==> config.mk <==
export PLATFORM = ihp-sg13g2
export DESIGN_NAME = pll_reset_sequencer_flat
export DESIGN_NICKNAME = d
export VERILOG_FILES = /design/src/rtl/pll_reset_sequencer_if.sv /design/src/rtl/pll_reset_sequencer.sv /design/src/flat_wrapper.sv
export SDC_FILE = /design/constraint.sdc
export NUM_CORES = 1
export LEC_CHECK = 0
export BUFFER_PORTS_ARGS = -buffer_cell sg13g2_buf_2
export CELL_PAD_IN_SITES_DETAIL_PLACEMENT = 1
export CELL_PAD_IN_SITES_GLOBAL_PLACEMENT = 2
export CORE_MARGIN = 25
export CORE_UTILIZATION = 30
export CTS_CLUSTER_DIAMETER = 120
export DETAILED_ROUTE_END_ITERATION = 8
export GPL_ROUTABILITY_DRIVEN = 0
export PLACE_DENSITY = 0.67
export SLEW_MARGIN = 25
export SYNTH_ARGS = -nofsm -noshare
export SYNTH_HDL_FRONTEND = slang
export SYNTH_SLANG_ARGS = --single-unit
==> constraint.sdc <==
create_clock -name clk -period 1.5 [get_ports clk]
set_clock_uncertainty 0.2 [all_clocks]
set_input_delay 0.3 -clock clk [delete_from_list [all_inputs] [get_ports clk]]
set_output_delay 0.3 -clock clk [all_outputs]
set_load 0.02 [all_outputs]
==> src/rtl/pll_reset_sequencer_if.sv <==
// Lock/soft-reset inputs and reset/status outputs of pll_reset_sequencer.
// master drives the PLL lock and soft reset; slave is the sequencer itself.
interface pll_reset_sequencer_if;
  logic       pll_lock;
  logic       soft_reset;
  logic       core_reset;
  logic       core_resetn;
  logic       ready;
  logic [7:0] lock_loss_count;

  modport master (
    output pll_lock,
    output soft_reset,
    input  core_reset,
    input  core_resetn,
    input  ready,
    input  lock_loss_count
  );

  modport slave (
    input  pll_lock,
    input  soft_reset,
    output core_reset,
    output core_resetn,
    output ready,
    output lock_loss_count
  );
endinterface

==> src/rtl/pll_reset_sequencer.sv <==
// Core reset sequencer for the PLL clock domain: qualifies PLL lock, then holds and releases reset.
// Optional lock-loss counter is built only when PLL_RST_LOSS_CNT_EN is defined.
module pll_reset_sequencer #(
  parameter int LOCK_STABLE_CYCLES = 256,
  parameter int HOLD_CYCLES        = 16,
  parameter int SYNC_STAGES        = 2
) (
  input logic                  clk,
  input logic                  resetn,
  pll_reset_sequencer_if.slave bus
);

  localparam int MAX_CYC = (LOCK_STABLE_CYCLES > HOLD_CYCLES) ? LOCK_STABLE_CYCLES : HOLD_CYCLES;
  localparam int CNT_W   = (MAX_CYC > 1) ? $clog2(MAX_CYC) : 1;
  localparam logic [CNT_W-1:0] STABLE_LAST = CNT_W'(LOCK_STABLE_CYCLES - 1);
  localparam logic [CNT_W-1:0] HOLD_LAST   = CNT_W'(HOLD_CYCLES - 1);
  localparam logic [CNT_W-1:0] CNT_ONE     = CNT_W'(1);

  typedef enum logic [1:0] {
    WAIT_LOCK = 2'd0,
    STABLE    = 2'd1,
    HOLD      = 2'd2,
    RUN       = 2'd3
  } state_t;

  state_t                 state_r;
  logic [CNT_W-1:0]       cnt_r;
  logic [SYNC_STAGES-1:0] sync_r;
  logic                   lock_s;
  logic                   core_reset_r;
  logic                   core_resetn_r;
  logic                   ready_r;

  // Lock synchronizer; the only reader of the raw PLL lock flag.
  always_ff @(posedge clk or negedge resetn) begin
    if (!resetn) begin
      sync_r <= '0;
    end else begin
      sync_r <= {sync_r[SYNC_STAGES-2:0], bus.pll_lock};
    end
  end

  assign lock_s = sync_r[SYNC_STAGES-1];

  // Sequencing FSM; reset outputs follow the next state so they never glitch.
  always_ff @(posedge clk or negedge resetn) begin
    if (!resetn) begin
      state_r       <= WAIT_LOCK;
      cnt_r         <= '0;
      core_reset_r  <= 1'b1;
      core_resetn_r <= 1'b0;
      ready_r       <= 1'b0;
    end else begin
      core_reset_r  <= 1'b1;
      core_resetn_r <= 1'b0;
      ready_r       <= 1'b0;
      case (state_r)
        WAIT_LOCK: begin
          cnt_r <= '0;
          if (lock_s) begin
            state_r <= STABLE;
          end else begin
            state_r <= WAIT_LOCK;
          end
        end
        STABLE: begin
          if (!lock_s) begin
            state_r <= WAIT_LOCK;
            cnt_r   <= '0;
          end else if (cnt_r == STABLE_LAST) begin
            state_r <= HOLD;
            cnt_r   <= '0;
          end else begin
            cnt_r   <= cnt_r + CNT_ONE;
          end
        end
        HOLD: begin
          if (!lock_s) begin
            state_r <= WAIT_LOCK;
            cnt_r   <= '0;
          end else if (bus.soft_reset) begin
            state_r <= HOLD;
            cnt_r   <= '0;
          end else if (cnt_r == HOLD_LAST) begin
            state_r       <= RUN;
            cnt_r         <= '0;
            core_reset_r  <= 1'b0;
            core_resetn_r <= 1'b1;
            ready_r       <= 1'b1;
          end else begin
            cnt_r   <= cnt_r + CNT_ONE;
          end
        end
        RUN: begin
          cnt_r <= '0;
          if (!lock_s) begin
            state_r <= WAIT_LOCK;
          end else if (bus.soft_reset) begin
            state_r <= HOLD;
          end else begin
            state_r       <= RUN;
            core_reset_r  <= 1'b0;
            core_resetn_r <= 1'b1;
            ready_r       <= 1'b1;
          end
        end
        default: begin
          state_r <= WAIT_LOCK;
          cnt_r   <= '0;
        end
      endcase
    end
  end

  assign bus.core_reset  = core_reset_r;
  assign bus.core_resetn = core_resetn_r;
  assign bus.ready       = ready_r;

`ifdef PLL_RST_LOSS_CNT_EN
  logic [7:0] loss_cnt_r;

  // Saturating count of lock losses seen while running; only resetn clears it.
  always_ff @(posedge clk or negedge resetn) begin
    if (!resetn) begin
      loss_cnt_r <= 8'h00;
    end else if ((state_r == RUN) && !lock_s && (loss_cnt_r != 8'hFF)) begin
      loss_cnt_r <= loss_cnt_r + 8'h01;
    end else begin
      loss_cnt_r <= loss_cnt_r;
    end
  end

  assign bus.lock_loss_count = loss_cnt_r;
`else
  assign bus.lock_loss_count = 8'h00;
`endif

endmodule

==> src/flat_wrapper.sv <==
// flat-port wrapper written by rule: the top's interface ports become plain ports
module pll_reset_sequencer_flat 
#(
  parameter int LOCK_STABLE_CYCLES = 256,
  parameter int HOLD_CYCLES        = 16,
  parameter int SYNC_STAGES        = 2
)
  (clk, resetn, bus_pll_lock, bus_soft_reset, bus_core_reset, bus_core_resetn, bus_ready, bus_lock_loss_count);
  pll_reset_sequencer_if bus_i ();
  input logic clk;
  input logic resetn;
  input wire logic [$bits(bus_i.pll_lock)-1:0] bus_pll_lock;
  input wire logic [$bits(bus_i.soft_reset)-1:0] bus_soft_reset;
  output wire logic [$bits(bus_i.core_reset)-1:0] bus_core_reset;
  output wire logic [$bits(bus_i.core_resetn)-1:0] bus_core_resetn;
  output wire logic [$bits(bus_i.ready)-1:0] bus_ready;
  output wire logic [$bits(bus_i.lock_loss_count)-1:0] bus_lock_loss_count;
  assign bus_i.pll_lock = bus_pll_lock;
  assign bus_i.soft_reset = bus_soft_reset;
  assign bus_core_reset = bus_i.core_reset;
  assign bus_core_resetn = bus_i.core_resetn;
  assign bus_ready = bus_i.ready;
  assign bus_lock_loss_count = bus_i.lock_loss_count;
  pll_reset_sequencer #(.LOCK_STABLE_CYCLES(LOCK_STABLE_CYCLES), .HOLD_CYCLES(HOLD_CYCLES), .SYNC_STAGES(SYNC_STAGES)) u_core (.clk(clk), .resetn(resetn), .bus(bus_i));
endmodule
==> run_results.csv, run 1 <==
group,metric,value,unit
route,drtIter0Drc,28,
placed_design,dp_cells,67,
route,wirelength,1710,um
route,metal2_length,1010,um
clock_tree,tritoncts,"done",
route,drc,0,
finish,final_common_cell,"dfrbpq_1",
die,coreArea,3720,um2
grt,gr-usage-all-layers,2.10,%
worst_hold_path,min_from,"u_core.sync_r[0]$_DFF_PN0_",
route,dr_wl_metal3,688,um
worst_hold_path,holdCritPathClass,"reg -> reg",
die,die_area,12600,um2
grt,antenna_found_initial,0,
worst_setup_path,crit_required,1.37,ns
route,routed-wl-metal4,8,um
finish,syn_to_final_growth,5.77,%
outcome,outcome,"finished, final reports clean",
route,ant_nets,0,
clock_tree,clkSlewWorstSetupHoldPaths,0.08,ns
die,die_width,112,um
finish,final_layout_size_suffix_gt1_share,15.5,%
timing,setup_viol,0,
clock_tree,root_buffer,"buf_2",
die,num_rows,16,
worst_setup_path,cp-start-kind,"flop",
yosys,ys_types,21,
timing,fin_setup_tns,0,ns
power,leakagePower,152,nW
power,p_sw_share,14.2,%
worst_setup_path,reg2reg_from,"u_core.cnt_r[0]$_DFF_PN0_",
yosys,yosys.area.top_type,"dfrbpq_1",
timing,final_hold_viol_count,0,
yosys,syn_inst,63,
timing,fmax,853,MHz
power,p_int,0.551,mW
grt,grt_max_degree,9,
worst_hold_path,min_path_cells,0,
power,vdd_ir_drop_max,2090,uV
yosys,synth_top_area_share,59.0,%
yosys,ys.flop_type,"dfrbpq_1",
finish,nets,77,
clock_tree,cts_max_path_buffers,2,
yosys,ys_warn_count,1,
clock_tree,clock_sinks,14,
die,io_pins,15,
timing,fin_crit_sh,78.1,%
grt,grt_first_pass_wirelength,2780,um
die,initial_core_util,31.3,%
die,die_h,112,um
power,power.share.combinational,4.0,%
finish,utilization,33.1,%
power,power_density,522,nW/um2
finish,stdcell_count,71,
route,avgViaCountPerCell,5.45,
timing,rsz0062_at_grt,"false",
grt,grt_pass1_vias,437,
run,drv_cap,0,
route,first_pass_iters,4,
finish,final_cell_mix,"dfrbpq_1 (14), buf_2 (9), nor2_1 (8), tielo (8), xor2_1 (5)",
worst_setup_path,arrival,1.04,ns
grt,overflow,0,
yosys,synth_seq_area_share,59.0,%
worst_setup_path,reg2reg_depth,4,
worst_setup_path,critPathLaunch,"u_core.cnt_r[0]$_DFF_PN0_",
worst_setup_path,endpoint_kind,"flop",
clock_tree,h-tree-depth,1,
worst_setup_path,crit_type,"reg -> reg",
finish,antenna_cells,0,
timing,drv_slew,0,
clock_tree,insertion_delay,0.17,ns
timing,drv_fanout,0,
yosys,ys_ff_latch,14,
route,num_vias,387,
power,p_switching,0.0912,mW
finish,fillers,267,
placed_design,hpwl,1360,um
clock_tree,cts_made_buffers,3,
yosys,synth_area,1160,um2
yosys,synth.avg_cell_area,18.5,um2
timing,worst_slew_pin_slew,0.366,ns
die,tap_cells,0,
timing,fin_crit,1.17,ns
power,power_frac_clock,17.1,%
placed_design,portBuffers,6,
power,seqPwrFrac,78.9,%
yosys,yosys-top-cells-area,"dfrbpq_1 (59%), xor2_1 (6.2%), buf_1 (5.6%)",
route,routedWlPerCell,24.0,um
worst_setup_path,cp_max_fo,6,
timing,max_slew_margin,85.4,%
-- final timing paths --
kind / slack, ns / endpoint
max: 0.33 / u_core.state_r[0]$_DFFE_PN0P_
min: 0.005 / u_core.sync_r[1]$_DFF_PN0_
max reg2reg: 0.33 / u_core.state_r[0]$_DFFE_PN0P_
min reg2reg: 0.005 / u_core.sync_r[1]$_DFF_PN0_
max in group asynchronous: 0.65 / u_core.cnt_r[3]$_DFF_PN0_
min in group asynchronous: 0.16 / u_core.cnt_r[2]$_DFF_PN0_
-- cells by family (layout without fill, tap and decap cells) --
logic type             after synthesis  after routing  synth area share [%]
AND/OR/NAND/NOR                     24             24                  19.0
flip-flops                          14             14                  59.0
buffers and inverters               13             14                  9.05
XOR/XNOR                             7              7                  8.74
AO/OA/AOI/OAI                        4              4                  3.59
other                                1              8                 0.624
-- cell usage after synthesis, types with 2 or more instances --
| cell | instances |
|---|---|
| dfrbpq_1 | 14 |
| buf_1 | 9 |
| nor2_1 | 8 |
| xor2_1 | 5 |
| inv_1 | 3 |
| nand2_1 | 3 |
| and4_1 | 2 |
| nand3_1 | 2 |
| nor2b_1 | 2 |
| nor3_1 | 2 |
| o21ai_1 | 2 |
| xnor2_1 | 2 |
-- state kept, by name, indices dropped and copies added, names as in the netlist --
name and flops:
u_core.state_r 2, u_core.bus.core_reset 1, u_core.sync_r 2, u_core.cnt_r 8, u_core.bus.core_resetn 1
-- stage by stage --
step	hold slack, ns	instance area (um2)	setup slack, ns	total power [mW]
finish	0.00545	1230	0.328	0.642
global route	0.0178	1230	0.263	0.662
CTS	0.00205	1210	0.313	0.644
detailed placement	-0.0117	1190	0.247	0.541
global placement	-0.0142	1190	0.297	0.540
floorplan	-0.0164	1210	0.425	0.535
-- layer usage --
metal | global-route usage (%) | vias to the layer above | part of all wire (%)
Metal5 | 0 | - | 0
Metal4 | 0 | 0 | 0.47
Metal3 | 3.09 | 4 | 40
Metal2 | 5.61 | 168 | 59
Metal1 | - | 215 | -
-- final cells by class --
type	instances	area [um2]	area share (%)
clock buffers	3	27.2	2.21
inverters	3	16.3	1.33
multi-input cells	35	365	29.6
flip-flops and latches	14	686	55.8
tie cells	8	58.1	4.72
repair buffers	8	78.0	6.34
-- power groups by stage --
stage / Combinational, mW / Clock [mW] / Sequential (mW)
CTS: 0.0234 / 0.114 / 0.506
detailed placement: 0.0234 / 0 / 0.517
floorplan: 0.0184 / 0 / 0.516
finish: 0.0257 / 0.109 / 0.507
global route: 0.0295 / 0.127 / 0.505
global placement: 0.0231 / 0 / 0.517
-- worst max-delay path: stages (launching register included) --
cell and delay, ns:
dfrbpq_1 0.25, and4_1 0.27, and4_1 0.21, nor3_1 0.05, or2_1 0.10
-- what timing repair did --
item                                   CTS  global route
setup buffers                            0             0
resized for setup                        0             0
endpoints found under the hold margin    0             1
hold buffers                             0             1
Power figures use the tool's default switching activity.
==> inputs of run 2 (changes only) <==
- ABC_AREA: default -> 1
- PLACE_DENSITY: 0.67 -> 0.72
- clock period: 1.5 -> 0.9 ns (I/O delays scaled with it)
==> run_results.csv, run 2 <==
group,metric,value,unit
grt,grt_first_pass_wirelength,3790,um
worst_setup_path,ff2ff_setup_slack,-0.23,ns
clock_tree,insertion_delay,0.18,ns
finish,fin_area,1650,um2
worst_hold_path,hold_path_end,"u_core.sync_r[1]$_DFF_PN0_",
yosys,ys_types,17,
yosys,ys.flop_type,"dfrbpq_1",
placed_design,placedInstanceArea,1440,um2
clock_tree,h-tree-depth,1,
route,wirelength,2260,um
yosys,synth_top_area_share,58.8,%
power,power_density,897,nW/um2
yosys,ys_ff_latch,14,
worst_hold_path,min_from,"u_core.sync_r[0]$_DFF_PN0_",
worst_setup_path,crit_required,0.78,ns
worst_setup_path,arrival,1.01,ns
yosys,yosys-top-cells-area,"dfrbpq_1 (59%), buf_1 (5.6%), nand2_1 (5.6%)",
timing,fin_crit_sh,125,%
finish,top_register,"u_core.cnt_r",
outcome,violations,"setup timing",
grt,grt_max_degree,9,
grt,overflow,0,
timing,layout_setup_ws,-0.229,ns
timing,fin_setup_tns,-1.60,ns
worst_hold_path,min_path_cells,0,
clock_tree,tritoncts,"done",
power,power,1.48,mW
yosys,synth_mux_area_share,0,%
finish,final_cell_mix,"buf_1 (30), buf_2 (9), tielo (8), dfrbpq_1 (8), nand2_2 (7)",
worst_setup_path,reg2reg_depth,8,
grt,grt_pass1_vias,650,
worst_setup_path,crit_type,"reg -> reg",
yosys,yosys.area_share.simple,24.0,%
finish,nets,122,
timing,final_hold_viol_count,0,
finish,utilization,44.1,%
clock_tree,cts_made_buffers,3,
finish,final_layout_size_suffix_gt1_share,35.0,%
placed_design,dp_cells,105,
timing,max_slew_margin,93.1,%
grt,antenna_found_initial,0,
outcome,outcome,"complete, but fails checks",
route,drtIter0Drc,31,
finish,largest_reg_flops,8,
route,num_vias,552,
grt,gr-usage-all-layers,2.68,%
yosys,synth_compound_area_share,6.37,%
yosys,ys_warn_count,1,
timing,drv_slew,0,
die,initial_core_util,31.2,%
worst_setup_path,reg2reg_from,"u_core.cnt_r[0]$_DFF_PN0_",
timing,fmax,886,MHz
placed_design,portBuffers,6,
worst_setup_path,reg2reg_to,"u_core.state_r[0]$_DFFE_PN0P_",
worst_setup_path,cp_max_fo,2,
die,num_rows,16,
clock_tree,cts_max_path_buffers,2,
route,drc,0,
timing,rsz0062_at_grt,"true",
run,drv_cap,0,
yosys,synth_area,1170,um2
yosys,synth.avg_cell_area,15.8,um2
timing,setup_viol,12,
die,die_area,12600,um2
yosys,synth_most_common_cell,"dfrbpq_1",
die,die_width,112,um
yosys,synth_xor_xnor_area_share,0,%
die,coreArea,3740,um2
timing,drv_fanout,0,
power,leakagePower,125,nW
worst_setup_path,cp-start-kind,"flop",
yosys,syn_inst,74,
worst_setup_path,endpoint_kind,"flop",
route,routedWlPerCell,19.3,um
yosys,synth_common_cells,"dfrbpq_1 (14), inv_1 (10), buf_1 (9), nand2_1 (9), nor2_1 (7)",
yosys,synth_seq_area_share,58.8,%
die,tap_cells,0,
timing,worst_slew_pin_slew,0.173,ns
worst_hold_path,holdCritPathClass,"reg -> reg",
finish,syn_to_final_growth,41.7,%
route,ant_nets,0,
die,die_h,112,um
yosys,yosys.area.top_type,"dfrbpq_1",
placed_design,hpwl,1790,um
timing,fin_crit,1.13,ns
route,avgViaCountPerCell,4.72,
die,io_pins,15,
finish,antenna_cells,0,
clock_tree,root_buffer,"buf_2",
clock_tree,clkSlewWorstSetupHoldPaths,0.08,ns
finish,stdcell_count,117,
clock_tree,clock_sinks,14,
finish,final_common_cell,"buf_1",
finish,reg_top3,"u_core.cnt_r: 8 flops, u_core.state_r: 2 flops, u_core.sync_r: 2 flops",
power,vdd_ir_drop_max,7230,uV
yosys,synth_comb_area_leader,"simple AND/OR/NAND/NOR gates",
route,first_pass_iters,2,
-- run 2: cell count changes after synthesis, sizes merged, moves of 2 or more --
cell | previous run | this run
nand3 | 2 | 4
xor2 | 5 | 0
nand2 | 3 | 10
a21oi | 2 | 5
nor3 | 3 | 6
and4 | 2 | 0
inv | 3 | 10
xnor2 | 2 | 0
-- run 2: cells by family after synthesis --
family,after synthesis
compound gates,8
flops,14
buf+inv,19
simple gates,32
other cells,1
-- run 2: what timing repair did --
action / CTS / global route
pin swaps: 2 / 6
hold endpoints to repair: 2 / 0
endpoints found under the setup margin: 12 / 15
gates resized for setup: 6 / 16
setup buffers: 4 / 4
hold buffers: 2 / 0
-- run 2: through the flow --
| step | hold slack, ns | setup slack, ns |
|---|---|---|
| after global placement | -0.0145 | -0.198 |
| after floorplan | -0.0164 | -0.236 |
| after detailed placement | -0.00876 | -0.212 |
| after CTS | 0.0158 | -0.222 |
| after global routing | 0.0226 | -0.340 |
| final | 0.0105 | -0.229 |
-- run 2: layout make-up --
cell class / count / area [um2]
Clock buffer: 4 / 34.5
Fill cell: 282 / 2090
Inverter: 10 / 68.9
Multi-Input combinational cell: 40 / 412
Sequential cell: 14 / 697
Tie cell: 8 / 58.1
Timing Repair Buffer: 41 / 383
-- run 2: worst max-delay path, cell delays in order, from the launching register on --
cell and delay (ns):
dfrbpq_2 0.21, nand2_2 0.06, nor3_2 0.10, nand3_1 0.11
nor2b_2 0.07, nand3_1 0.11, buf_1 0.09, nand3_1 0.04
nand2_1 0.04
-- run 2: metal layers --
| metal | routed length, um | global-route usage (%) | vias to the layer above |
|---|---|---|---|
| Metal4 | 0 | 0 | 0 |
| Metal3 | 1020 | 4.16 | 0 |
| Metal2 | 1240 | 6.91 | 235 |
| Metal5 | 0 | 0 | - |
| Metal1 | - | - | 317 |
-- run 2: how the worst max path moves through the flow --
stage | startpoint | endpoint | slack [ns] | depth (start not counted)
2_1_floorplan | u_core.cnt_r[1]$_DFF_PN0_ | u_core.state_r[1]$_DFFE_PN0P_ | -0.24 | 8
3_3_place_gp | bus_soft_reset | u_core.state_r[1]$_DFFE_PN0P_ | -0.20 | 8
3_5_place_dp | bus_soft_reset | u_core.state_r[1]$_DFFE_PN0P_ | -0.21 | 8
4_1_cts | u_core.cnt_r[1]$_DFF_PN0_ | u_core.state_r[1]$_DFFE_PN0P_ | -0.22 | 8
5_1_grt | u_core.cnt_r[0]$_DFF_PN0_ | u_core.state_r[0]$_DFFE_PN0P_ | -0.34 | 8
6_report | u_core.cnt_r[0]$_DFF_PN0_ | u_core.state_r[0]$_DFFE_PN0P_ | -0.23 | 8
-- run 2: power breakdown --
part	internal [mW]	total, mW	switching, mW
logic	0.132	0.308	0.176
registers	0.939	0.973	0.0340
clock network	0.0794	0.201	0.121
==> inputs of run 3 (changes only) <==
- CTS_BUF_LIST: default -> sg13g2_buf_16
==> run_results.csv, run 3 (synthesis results as in run 2) <==
group,metric,value,unit
finish,nets,120,
power,leakagePower,126,nW
power,power_density,1150,nW/um2
finish,final_common_cell,"buf_1",
clock_tree,h-tree-depth,1,
power,power,1.94,mW
worst_setup_path,endpoint_kind,"flop",
placed_design,hpwl,1790,um
timing,drv_slew,0,
timing,final_hold_viol_count,0,
clock_tree,clock_sinks,14,
grt,grt_first_pass_wirelength,3840,um
timing,setup_viol,12,
timing,worst_slew_pin_slew,0.175,ns
worst_setup_path,cp_max_fo,2,
worst_setup_path,cpPeakStageDelay,0.18,ns
route,drtIter0Drc,28,
grt,grt_pass1_vias,660,
finish,largest_reg_flops,8,
route,first_pass_iters,4,
timing,rsz0062_at_grt,"true",
worst_setup_path,reg2reg_depth,8,
die,io_pins,15,
route,ant_nets,0,
clock_tree,tritoncts,"done",
die,die_width,112,um
grt,gr-usage-all-layers,2.81,%
route,avgViaCountPerCell,4.95,
clock_tree,cts_made_buffers,3,
outcome,violations,"setup timing",
worst_setup_path,reg2reg_to,"u_core.state_r[1]$_DFFE_PN0P_",
route,drc,0,
clock_tree,insertion_delay,0.12,ns
route,routedWlPerCell,21.3,um
timing,max_slew_margin,93.0,%
worst_hold_path,holdCritPathClass,"in -> async",
worst_setup_path,cp_slowest_cell,"dfrbpq_2",
die,tap_cells,0,
finish,reg_top3,"u_core.cnt_r: 8 flops, u_core.state_r: 2 flops, u_core.sync_r: 2 flops",
worst_setup_path,crit_required,0.71,ns
finish,antenna_cells,0,
grt,antenna_found_initial,0,
grt,grt_max_degree,9,
worst_setup_path,timing.critical_path.mode_cell,"nand2_2",
die,die_h,112,um
timing,fmax,883,MHz
timing,fin_crit_sh,126,%
worst_setup_path,crit_type,"reg -> reg",
outcome,outcome,"complete, but fails checks",
clock_tree,clkSlewWorstSetupHoldPaths,0.02,ns
worst_setup_path,cp-start-kind,"flop",
worst_setup_path,reg2reg_from,"u_core.cnt_r[0]$_DFF_PN0_",
finish,final_cell_mix,"buf_1 (26), buf_2 (11), dfrbpq_1 (10)",
timing,layout_setup_ws,-0.232,ns
clock_tree,root_buffer,"buf_16",
placed_design,placedInstanceArea,1440,um2
worst_setup_path,path_cells,"nand2_2 -> nor3_2 -> nand3_1 -> nor2b_2 -> nand3_1 -> nand2_2 -> nand2_2 -> nand2_2",
die,coreArea,3740,um2
finish,fin_area,1680,um2
die,initial_core_util,31.2,%
finish,syn_to_final_growth,43.9,%
power,vdd_ir_drop_max,7810,uV
die,die_area,12600,um2
timing,fin_crit,1.13,ns
route,num_vias,569,
worst_setup_path,ff2ff_setup_slack,-0.23,ns
run,drv_cap,0,
finish,top_register,"u_core.cnt_r",
finish,final_layout_size_suffix_gt1_share,29.6,%
timing,drv_fanout,0,
route,wirelength,2450,um
grt,overflow,0,
worst_setup_path,arrival,0.94,ns
die,num_rows,16,
placed_design,portBuffers,6,
clock_tree,cts_max_path_buffers,2,
==> run 3: cell types whose count changed in the layout (fill, tap and decap cells not counted), sizes merged <==
cell,previous run,this run
buf,43,40
inv,10,11
==> run 3: cell type report <==
class,instances,area [um2]
Clock inverter,1,5.44
Timing Repair Buffer,39,321
Multi-Input combinational cell,40,401
Tie cell,8,58.1
Inverter,10,63.5
Sequential cell,14,693
Fill cell,280,2070
Clock buffer,3,136
==> run 3: worst max path at each step <==
stage / start / end / slack (ns) / cells past startpoint
floorplan: u_core.cnt_r[1]$_DFF_PN0_ / u_core.state_r[1]$_DFFE_PN0P_ / -0.24 / 8
global placement: bus_soft_reset / u_core.state_r[1]$_DFFE_PN0P_ / -0.20 / 8
detailed placement: bus_soft_reset / u_core.state_r[1]$_DFFE_PN0P_ / -0.21 / 8
CTS: u_core.cnt_r[1]$_DFF_PN0_ / u_core.state_r[1]$_DFFE_PN0P_ / -0.21 / 8
global route: u_core.cnt_r[0]$_DFF_PN0_ / u_core.state_r[1]$_DFFE_PN0P_ / -0.34 / 8
finish: u_core.cnt_r[0]$_DFF_PN0_ / u_core.state_r[1]$_DFFE_PN0P_ / -0.23 / 8
==> run 3: routing by layer <==
metal | share of wire (%) | wire length [um] | GRT usage, % | up-vias
Metal5 | 0 | 0 | 0 | -
Metal4 | 2.3 | 57 | 0 | 0
Metal3 | 43 | 1060 | 4.33 | 8
Metal2 | 54 | 1330 | 7.29 | 247
Metal1 | - | - | - | 314
==> run 3: power breakdown <==
| part | internal (mW) | switching (mW) |
|---|---|---|
| clock | 0.489 | 0.170 |
| combinational | 0.106 | 0.184 |
| sequential | 0.951 | 0.0362 |
==> run 3: worst max-delay path, delay by kind of cell (launching register included) <==
family	cells	cell delay (ns)
flip-flops	1	0.18
AND/OR/NAND/NOR	8	0.63
==> run 3: metrics by stage <==
step	worst slack, ns	std cells	hold WS (ns)	utilization, %	setup TNS (ns)
after CTS	-0.213	113	0.0306	43.9	-1.44
after global placement	-0.198	105	-0.0145	38.3	-1.61
after floorplan	-0.236	81	-0.0164	-	-0.745
after detailed placement	-0.212	105	-0.00876	38.3	-1.75
after global routing	-0.342	115	0.0284	44.8	-2.63
final	-0.232	115	0.0318	44.8	-1.65
==> run 3: repair_timing <==
| action | 4_1_cts | 5_1_grt |
|---|---|---|
| hold buffers | 2 | 0 |
| pin swaps | 1 | 6 |
| gates resized for setup | 7 | 6 |
| setup buffers | 2 | 3 |
| endpoints found under the hold margin | 2 | 0 |
| cloned | 0 | 0 |
| endpoints found under the setup margin | 12 | 12 |
